**config.mk**
```make
export PLATFORM = asap7
export DESIGN_NAME = regfile_wr_sched
export DESIGN_NICKNAME = d
export VERILOG_FILES = /design/src/rtl/regfile_wr_sched.sv
export SDC_FILE = /design/constraint.sdc
export NUM_CORES = 1
export LEC_CHECK = 0
export ABC_CLOCK_PERIOD_IN_PS = 420
export BUFFER_PORTS_ARGS = -buffer_cell BUFx2_ASAP7_75t_R
export CAP_MARGIN = 20
export CORE_ASPECT_RATIO = 1.5
export CORE_MARGIN = 1.5
export CORE_UTILIZATION = 40
export CORNER = TC
export DETAILED_ROUTE_END_ITERATION = 8
export PLACE_DENSITY_LB_ADDON = 0.3
export SYNTH_ARGS = -nofsm -noshare
export SYNTH_HDL_FRONTEND = slang
export SYNTH_SLANG_ARGS = --single-unit
export TNS_END_PERCENT = 10
```
**constraint.sdc**
```tcl
# times in ps, capacitances in fF
create_clock -name clk -period 420 [get_ports clk]
set_clock_uncertainty 20 [all_clocks]
set_input_delay 63 -clock clk [delete_from_list [all_inputs] [get_ports clk]]
set_output_delay 63 -clock clk [all_outputs]
set_load 2 [all_outputs]
```
**src/rtl/regfile_wr_sched.sv**
```systemverilog
// regfile_wr_sched: owner of the register file write port (we3/wa3/wd3).
// After reset it optionally clears X0..X30, then round-robins the port
// between core writeback (A) and the debug/loader port (B).
// Writes aimed at the zero register are accepted but discarded and counted.
// Optional feature macro: REGFILE_INIT_EN enables the post-reset clear sequence;
// without it the scheduler comes out of reset directly in RUN.
module regfile_wr_sched #(
    parameter int N_REGS   = 32,
    parameter int DATA_W   = 64,
    parameter int ZERO_REG = 31,
    localparam int AW      = $clog2(N_REGS)
) (
    input  logic              clk,
    input  logic              reset,
    input  logic              a_valid,
    input  logic [AW-1:0]     a_wa,
    input  logic [DATA_W-1:0] a_wd,
    output logic              a_ready,
    input  logic              b_valid,
    input  logic [AW-1:0]     b_wa,
    input  logic [DATA_W-1:0] b_wd,
    output logic              b_ready,
    output logic              we3,
    output logic [AW-1:0]     wa3,
    output logic [DATA_W-1:0] wd3,
    output logic              init_busy,
    output logic              pend_valid,
    output logic [AW-1:0]     pend_wa,
    output logic [7:0]        drop_cnt
);

    typedef enum logic {INIT, RUN} state_t;
    typedef enum logic {RR_A, RR_B} rr_t;

    typedef struct packed {
        logic [AW-1:0]     wa;
        logic [DATA_W-1:0] wd;
    } wr_req_t;

`ifdef REGFILE_INIT_EN
    localparam state_t RST_STATE = INIT;
`else
    localparam state_t RST_STATE = RUN;
`endif

    state_t            state, state_nx;
    rr_t               rr, rr_nx;
    logic [AW-1:0]     cnt, cnt_nx;
    logic              we3_nx;
    logic [AW-1:0]     wa3_nx;
    logic [DATA_W-1:0] wd3_nx;
    logic [7:0]        drop_nx;
    logic              a_acc, b_acc;
    wr_req_t           win;

    // Readiness depends only on the other side's valid and the rr pointer,
    // never on our own valid, so a requester may look at ready before valid.
    always_comb begin
        a_ready = 1'b0;
        b_ready = 1'b0;
        if (!reset && state == RUN) begin
            a_ready = !b_valid || (rr == RR_A);
            b_ready = !a_valid || (rr == RR_B);
        end
        a_acc = a_valid && a_ready;
        b_acc = b_valid && b_ready;
        win   = a_acc ? '{wa: a_wa, wd: a_wd} : '{wa: b_wa, wd: b_wd};
    end

    // Next-state and next-output logic for the clear loop and the arbiter.
    always_comb begin
        state_nx = state;
        cnt_nx   = cnt;
        rr_nx    = rr;
        we3_nx   = 1'b0;
        wa3_nx   = wa3;
        wd3_nx   = wd3;
        drop_nx  = drop_cnt;
        case (state)
            INIT: begin
                we3_nx = 1'b1;
                wa3_nx = cnt;
                wd3_nx = '0;
                cnt_nx = cnt + 1'b1;
                // The last clear (X30) is issued on the same edge we leave INIT,
                // so a grant in the next cycle lands right behind it.
                if (cnt == AW'(N_REGS - 2))
                    state_nx = RUN;
            end
            RUN: begin
                if (a_acc || b_acc) begin
                    wa3_nx = win.wa;
                    wd3_nx = win.wd;
                    rr_nx  = a_acc ? RR_B : RR_A;
                    if (win.wa == AW'(ZERO_REG)) begin
                        if (drop_cnt != 8'hFF)
                            drop_nx = drop_cnt + 8'd1;
                    end else begin
                        we3_nx = 1'b1;
                    end
                end
            end
            default: state_nx = RST_STATE;
        endcase
    end

    // State and output registers; reset wins over any acceptance on the same edge.
    always_ff @(posedge clk) begin
        if (reset) begin
            state    <= RST_STATE;
            cnt      <= '0;
            rr       <= RR_A;
            we3      <= 1'b0;
            wa3      <= '0;
            wd3      <= '0;
            drop_cnt <= '0;
        end else begin
            state    <= state_nx;
            cnt      <= cnt_nx;
            rr       <= rr_nx;
            we3      <= we3_nx;
            wa3      <= wa3_nx;
            wd3      <= wd3_nx;
            drop_cnt <= drop_nx;
        end
    end

    assign init_busy  = reset || (state == INIT);
    assign pend_valid = we3;
    assign pend_wa    = wa3;

endmodule

```
After elaboration in Yosys (flattened, before gate mapping):

Index checks and enable logic that the tools add are counted.

* bits in registers: 85
* bits in latches: 0
* bits in writable memories: 0
* ROM bits: 0
* bits of input ports: 142
* output and inout bits: 87
* logic and storage cells: 40
* memories kept: 0

* add/sub/neg operators: 2
* multiply operators: 0
* div/mod/pow operators: 0
* order comparisons: 0
* equal/unequal tests: 4
* shift operators: 0
* multiplexer cells: 12
* bitwise operators: 2
* reduce and logical (&&, ||, !) cells: 13

Operators with widths (number)
* one-hot mux 64 bit (2 select lines): 1
* 2-to-1 mux 69 bit: 1
* 2-to-1 mux 64 bit: 1
* equality test 5 bit, second input constant: 2
* one-hot mux 5 bit (2 select lines): 1
* adder 8 x 1 -> 8 bit, second input constant: 1
* != test 8 bit, second input constant: 1
* 2-to-1 mux 1 bit: 6
* adder 5 x 1 -> 5 bit, second input constant: 1
* 2-to-1 mux 5 bit: 1
* logical OR 1 bit: 4
* AND reduction 4 bit: 1
* logical AND 1 bit: 3
* logical NOT 1 bit: 3
* != test 2 x 1 -> 1 bit, second input constant: 1
* NOT 1 bit: 2
* one-hot mux 1 bit (2 select lines): 1
* AND reduction 2 bit: 1
* OR reduction 2 bit: 1

Longest topological paths before layout:

Gate-level depths: netlist of the first run.

* depth in word-level cells: 9
* depth in mapped cells: 10
* mapped depth without buffers: 7

Worst setup path before layout of the first run:

No wires, ideal clock.

* kind: input -> register
* from: input port reset
* to: register wd3[15]
* library setup time: 17.2 ps
* data arrival time: 272.7 ps
* data required time: 382.8 ps
* slack: 110.1 ps
* stages: 10
* buffers on the path: 4
* path through: BUFx6f -> NOR2x2 -> INVx3 -> AO211x2 -> BUFx6f -> BUFx3 -> BUFx3 -> AOI21x1 -> OAI22x1 -> AND2x2

* longest elaborated chain between the ends: 7
* elaborated cells on any way between the ends: 11
* those cells by class: eq/ne (1); mux (5); reduce/logical (5)

RTL lines
* start: declaration: RTL line 14 `input logic reset,`
* logical NOT 1 bit: RTL line 61 `if (!reset && state == RUN) begin`
* logical AND 1 bit: RTL line 61
* 2-to-1 mux 1 bit: RTL line 61
* logical AND 1 bit: RTL line 65 `a_acc = a_valid && a_ready;`
* 2-to-1 mux 69 bit: RTL line 67 `win = a_acc ? '{wa: a_wa, wd: a_wd} : '{wa: b_wa, wd: b_wd};`
* 2-to-1 mux 64 bit: RTL line 91 `if (a_acc || b_acc) begin`
* one-hot mux 64 bit (2 select lines): RTL line 79 `case (state)`
* end signal: assignment: RTL line 123 `wd3 <= wd3_nx;`
* end: declaration: RTL line 25 `output logic [DATA_W-1:0] wd3,`

Parallel ways exist; a longest one is shown, timed or not. The select of a mux whose other input is x is not followed.
A chain may end at the register's enable or synchronous reset.

Final worst setup path of the first run:

* from: register state
* to: register wa3[4] (netlist: pend_wa[4])

* longest elaborated chain between the ends: 6
* elaborated cells on any way between the ends: 11
* those cells by class: eq/ne (1); mux (5); bitwise (1); reduce/logical (4)

RTL lines
* start: declaration: RTL line 46 `state_t state, state_nx;`
* start signal: assignment: RTL line 118 `state <= state_nx;`
* logical AND 1 bit: RTL line 61
* 2-to-1 mux 1 bit: RTL line 61
* logical AND 1 bit: RTL line 65
* 2-to-1 mux 69 bit: RTL line 67
* 2-to-1 mux 5 bit: RTL line 91
* one-hot mux 5 bit (2 select lines): RTL line 79
* end signal: assignment: RTL line 122 `wa3 <= wa3_nx;`
* end: declaration: RTL line 24 `output logic [AW-1:0] wa3,`

Parallel ways exist; a longest one is shown, timed or not. The select of a mux whose other input is x is not followed.

==> results of run 1 <==
==> state kept, by name, summed over array words and instances (netlist names) <==
name,count
cnt,5
pend_valid,1
rr,1
pend_wa,5
state,1
wd3,64
drop_cnt,8
==> cells in the mapped netlist, types with 3 or more instances <==
library cell	count	area share
OR2x2	4	0.0051
NAND2x1	3	0.0038
INVx1	86	0.054
OA211x2	7	0.012
OR3x1	5	0.0063
AND2x2	138	0.17
BUFx2	34	0.036
OA21x2	4	0.0059
NOR2x1	7	0.0089
BUFx3	10	0.013
OAI22x1	64	0.14
OAI21x1	6	0.010
AND3x1	3	0.0038
OA222x2	5	0.013
DFFHQNx1	85	0.36
AOI21x1	70	0.12
==> cell families after synthesis <==
group                     after synthesis  share of synthesized area
xor gates and xnor gates                4                    0.00971
and+or+nand+nor                       168                      0.218
AOI/OAI and AO/OA                     161                      0.304
DFF                                    85                      0.359
buffers and inverters                 134                      0.110
==> how the worst max path moves through the flow <==
stage	cells after the start	slack, ps	start	to
after detailed placement	8	62	reset	pend_wa[4]$_SDFFE_PP0P_
after CTS	7	56	state$_SDFF_PP1_	pend_wa[4]$_SDFFE_PP0P_
final	7	54	state$_SDFF_PP1_	pend_wa[4]$_SDFFE_PP0P_
after global routing	7	43	state$_SDFF_PP1_	pend_wa[4]$_SDFFE_PP0P_
after floorplan	10	110	reset	wd3[15]$_SDFFE_PP0P_
after global placement	8	66	reset	pend_wa[2]$_SDFFE_PP0P_
==> power by group <==
group / switching, mW / total (mW) / internal (mW) / leakage, nW
sequential: 0.00906 / 0.263 / 0.254 / 18.9
clock: 0.0812 / 0.171 / 0.0902 / 2.73
combinational: 0.0719 / 0.142 / 0.0704 / 58.5
total: 0.162 / 0.577 / 0.415 / 80.1
==> through the flow <==
step                      utilization  setup WS [ps]
after floorplan                     -            110
after global placement          0.508           66.4
after detailed placement        0.508           62.2
after CTS                       0.520           56.4
after global routing            0.520           43.0
final                           0.520           54.3
==> routing by layer <==
metal	track usage	part of all wire	vias to the layer above
M3	0.162	0.48	361
M1	-	-	2197
M2	0.153	0.34	2808
M7	0	0	-
M5	0.0371	0.077	0
M6	0	0	0
M4	0.0361	0.10	122
==> worst reg2reg max path: stages, from the launching register on <==
cell and delay (ps):
DFFHQNx1 80, NOR2x2 33, OA211x2 78, BUFx3 54, AND2x2 33, AOI21x1 11
OA222x2 38, NOR2x1 11
==> placed cells by master (no fill, tap or decap), types with 4 or more instances in the layout <==
master / n
OAI22x1: 64
BUFx3: 8
OA211x2: 7
BUFx2: 229
INVx1: 85
OR2x2: 4
OA222x2: 5
OAI21x1: 6
AND2x2: 138
AOI21x1: 70
OR3x1: 5
DFFHQNx1: 85
NOR2x1: 7
OA21x2: 4
BUFx4: 9
==> cell type report <==
class	count	share of cell area
clock inverters	2	0.00165
clock buffers	12	0.0211
repair buffers	239	0.200
multi-input cells	333	0.415
inverters	87	0.0435
flip-flops and latches	85	0.280
well taps	118	0.0388
==> impl_metrics.yaml, run 1 <==
placed_design:
  post_dp_cell_area_um2: 86.6
  port_buffers: 228
  gp_congestion: 0.536
  dp_cells: 862
  dpl.hpwl_um: 1400
clocking:
  htreeDepth: 3
  hold_buffers: 0
  cts_sinks: 85
  cts_tree: "done"
  cts_made_buffers: 9
  root_buffer: "BUFx4"
  cts_resized: 0
  clockBufferDepth: 2
  cts_setup_buffers: 0
  clkTransAtPathRegs_ps: 30
  clock_latency_ps: 65
routing:
  wl_m4_um: 176
  viasPerCell: 6.26
  firstDrtPassIters: 2
  wirelength_m2_um: 588
  final_antenna_net_count: 0
  wl_um: 1740
  drt_iter0_drc: 72
  drc: 0
  via_count: 5488
  wl_m3_um: 841
  wl_per_cell_um: 1.99
logic_synthesis:
  syn_area_um2: 69.1
  synth_seq_cells: 85
  ys_seq_area_frac: 0.359
  synth_cell_types: 33
  synthesis.nets: 694
  synth_flop_cell: "DFFHQNx1"
  synth-async-reset-ratio: 0
  netlist_instances: 552
  synth.avg_cell_area_um2: 0.125
  yosysWarnings: 1
sta:
  tightestPinTransition_ps: 204
  maxSlewViolCount: 0
  fmax_mhz: 2730
  finalSetupViolations: 0
  rsz0062_at_grt: "no"
  finalCritPeriodShare: 0.871
  slew_headroom: 0.363
  period_minus_slack_ps: 366
  hold_violations: 0
  tns_ps: 0
  worst_hold_slack_ps: 13.8
critical_path:
  reg2reg_to: "pend_wa[4]$_SDFFE_PP0P_"
  cp-start-kind: "register"
  endpoint_kind: "register"
  r2r-start: "state$_SDFF_PP1_"
  reg2regPathDepth: 7
  crit_fanout: 26
  r2r_slack_ps: 54
  path_delay_family: "compound AO/OA/AOI/OAI gates"
  critical_path_buf_inv_count: 1
  crit_chain: "NOR2x2 > OA211x2 > BUFx3 > AND2x2 > AOI21x1 > OA222x2 > NOR2x1"
  arrival_ps: 405
  crit_type: "register to register"
  crit_required_ps: 459
  crit_path_top_delay_cell: "DFFHQNx1"
  critPathMaxStageDelay_ps: 80
pwr:
  powerDensity_nw_per_um2: 6520
  ir_drop_uv: 2300
  leakage_nw: 80.1
  p_total_mw: 0.577
floorplanning:
  start_util: 0.406
  fp.dieH_um: 19.1
  placementRows: 59
  fp.coreArea_um2: 170
  die_area_um2: 262
  num_io_pins: 229
  fp.dieW_um: 13.7
cells_and_area:
  antennaDiodeCount: 0
  fillers: 925
  drive_gt1_frac: 0.554
  instances_no_fill: 876
  multi_input_area_um2: 36.7
  stdcell_area_um2: 88.6
  seqCellArea_um2: 24.8
  finalNetCount: 897
  syn_to_final_growth_pct: 28.2
hold_path:
  hp-start: "b_wd[55]"
  hold_path_end: "wd3[55]$_SDFFE_PP0P_"
  holdPathStages: 4
  hold_path.class: "input pin to register"
global_routing:
  grt_pass1_wl_um: 2750
  grt_use_total: 0.0794
  grt_max_degree: 79
  grt_pass1_vias: 5470
  overflow: 0
run:
  max_cap_violations: 0
outcome:
  status: "completed"
No activity file was read; power rests on OpenSTA's default activity.
==> inputs of run 2 (changes only) <==
CORE_UTILIZATION = 39   (was 40)
==> impl_metrics.yaml, run 2 (synthesis results as in run 1) <==
global_routing:
  grt_max_degree: 79
  grt_pass1_wl_um: 2690
  grt_pass1_vias: 5392
  grt_use_total: 0.0769
  overflow: 0
routing:
  drc: 0
  final_antenna_net_count: 0
  wl_per_cell_um: 1.99
  via_count: 5428
  drt_iter0_drc: 60
  firstDrtPassIters: 2
  viasPerCell: 6.20
  wl_um: 1740
clocking:
  root_buffer: "BUFx4"
  cts_tree: "done"
  hold_buffers: 0
  clock_latency_ps: 65
  cts_sinks: 85
  cts_made_buffers: 9
  clockBufferDepth: 2
  clkTransAtPathRegs_ps: 28
  cts_resized: 0
  htreeDepth: 3
  cts_setup_buffers: 0
critical_path:
  critPathMaxStageDelay_ps: 77
  arrival_ps: 376
  crit_required_ps: 458
  cp-start-kind: "register"
  endpoint_kind: "register"
  path_delay_family: "simple AND/OR/NAND/NOR gates"
  critPathMostFrequentCell: "AND2x2"
  critical_path_buf_inv_count: 1
  crit_chain: "NOR2x2 > OA211x2 > BUFx3 > AND2x2 > AOI21x1 > OAI22x1 > AND2x2"
  crit_path_top_delay_cell: "DFFHQNx1"
  crit_fanout: 41
  crit_type: "register to register"
floorplanning:
  num_io_pins: 229
  start_util: 0.400
  fp.coreArea_um2: 173
  die_area_um2: 268
  fp.dieH_um: 19.3
  fp.dieW_um: 13.9
  placementRows: 59
cells_and_area:
  largest_register_ffs: 64
  mostFrequentLayoutCells: "228 x BUFx2, 138 x AND2x2, 85 x INVx1, 85 x DFFHQNx1, 70 x AOI21x1"
  finalNetCount: 896
  antennaDiodeCount: 0
  layout_commonest_cell: "BUFx2"
  top_regs: "wd3 (64), drop_cnt (8)"
  regMostFlops: "wd3"
  syn_to_final_growth_pct: 27.9
  drive_gt1_frac: 0.554
  instances_no_fill: 875
  fillers: 921
placed_design:
  port_buffers: 228
  gp_congestion: 0.537
  dpl.hpwl_um: 1400
  dp_cells: 861
sta:
  hold_violations: 0
  finalSetupViolations: 0
  finalCritPeriodShare: 0.805
  slew_headroom: 0.337
  tns_ps: 0
  period_minus_slack_ps: 338
  tightestPinTransition_ps: 212
  fmax_mhz: 2960
  maxSlewViolCount: 0
  rsz0062_at_grt: "no"
pwr:
  powerDensity_nw_per_um2: 6470
  ir_drop_uv: 3680
  p_total_mw: 0.572
  leakage_nw: 79.9
run:
  max_cap_violations: 0
hold_path:
  hold_path.class: "input pin to register"
outcome:
  status: "completed"
==> run 2: cell count changes in the layout (fill, tap and decap cells not counted) <==
cell	delta
BUFx10	+2
BUFx3	-1
BUFx24	-1
BUFx2	-1
==> run 2: layer usage <==
layer / wire length (um) / GRT usage / part of all wire / vias up
M1: - / - / - / 2196
M2: 568 / 0.140 / 0.33 / 2753
M3: 809 / 0.155 / 0.46 / 333
M4: 177 / 0.0359 / 0.10 / 146
M5: 186 / 0.0472 / 0.11 / 0
M6: 0 / 0 / 0 / 0
M7: 0 / 0 / 0 / -
==> run 2: final cells by class <==
| class | count | area, um^2 | area share |
|---|---|---|---|
| Inverter | 87 | 3.85 | 0.0435 |
| Sequential cell | 85 | 24.8 | 0.280 |
| Timing Repair Buffer | 238 | 17.7 | 0.200 |
| Clock buffer | 12 | 1.76 | 0.0200 |
| Tap cell | 118 | 3.44 | 0.0389 |
| Multi-Input combinational cell | 333 | 36.7 | 0.416 |
| Clock inverter | 2 | 0.146 | 0.00165 |
==> run 2: worst register-to-register path, stage delays in order (launching register included) <==
cell	delay, ps
DFFHQNx1	77
NOR2x2	32
OA211x2	50
BUFx3	42
AND2x2	59
AOI21x1	15
OAI22x1	13
AND2x2	28
==> run 2: final timing paths <==
check	startpoint	to	slack [ps]	depth (start not counted)
max	state$_SDFF_PP1_	wd3[50]$_SDFFE_PP0P_	82	7
min	reset	drop_cnt[4]$_SDFFE_PP0P_	10	2
max reg2reg	state$_SDFF_PP1_	wd3[50]$_SDFFE_PP0P_	82	7
min reg2reg	wd3[48]$_SDFFE_PP0P_	wd3[48]$_SDFFE_PP0P_	48	2
==> run 2: per-stage QoR <==
step	setup slack [ps]	hold WS (ps)	instance area [um^2]	utilization
finish	82.0	9.61	88.4	0.511
global route	75.2	7.13	88.4	0.511
global placement	64.2	48.5	86.5	0.500
detailed placement	60.6	48.5	86.5	0.500
CTS	87.9	8.08	88.4	0.511
floorplan	110	47.4	69.1	-
==> run 2: power by group <==
group | switching (mW) | leakage [nW] | internal (mW)
registers | 0.00896 | 18.9 | 0.254
logic | 0.0718 | 58.4 | 0.0702
clock network | 0.0820 | 2.56 | 0.0841
total | 0.163 | 79.9 | 0.409
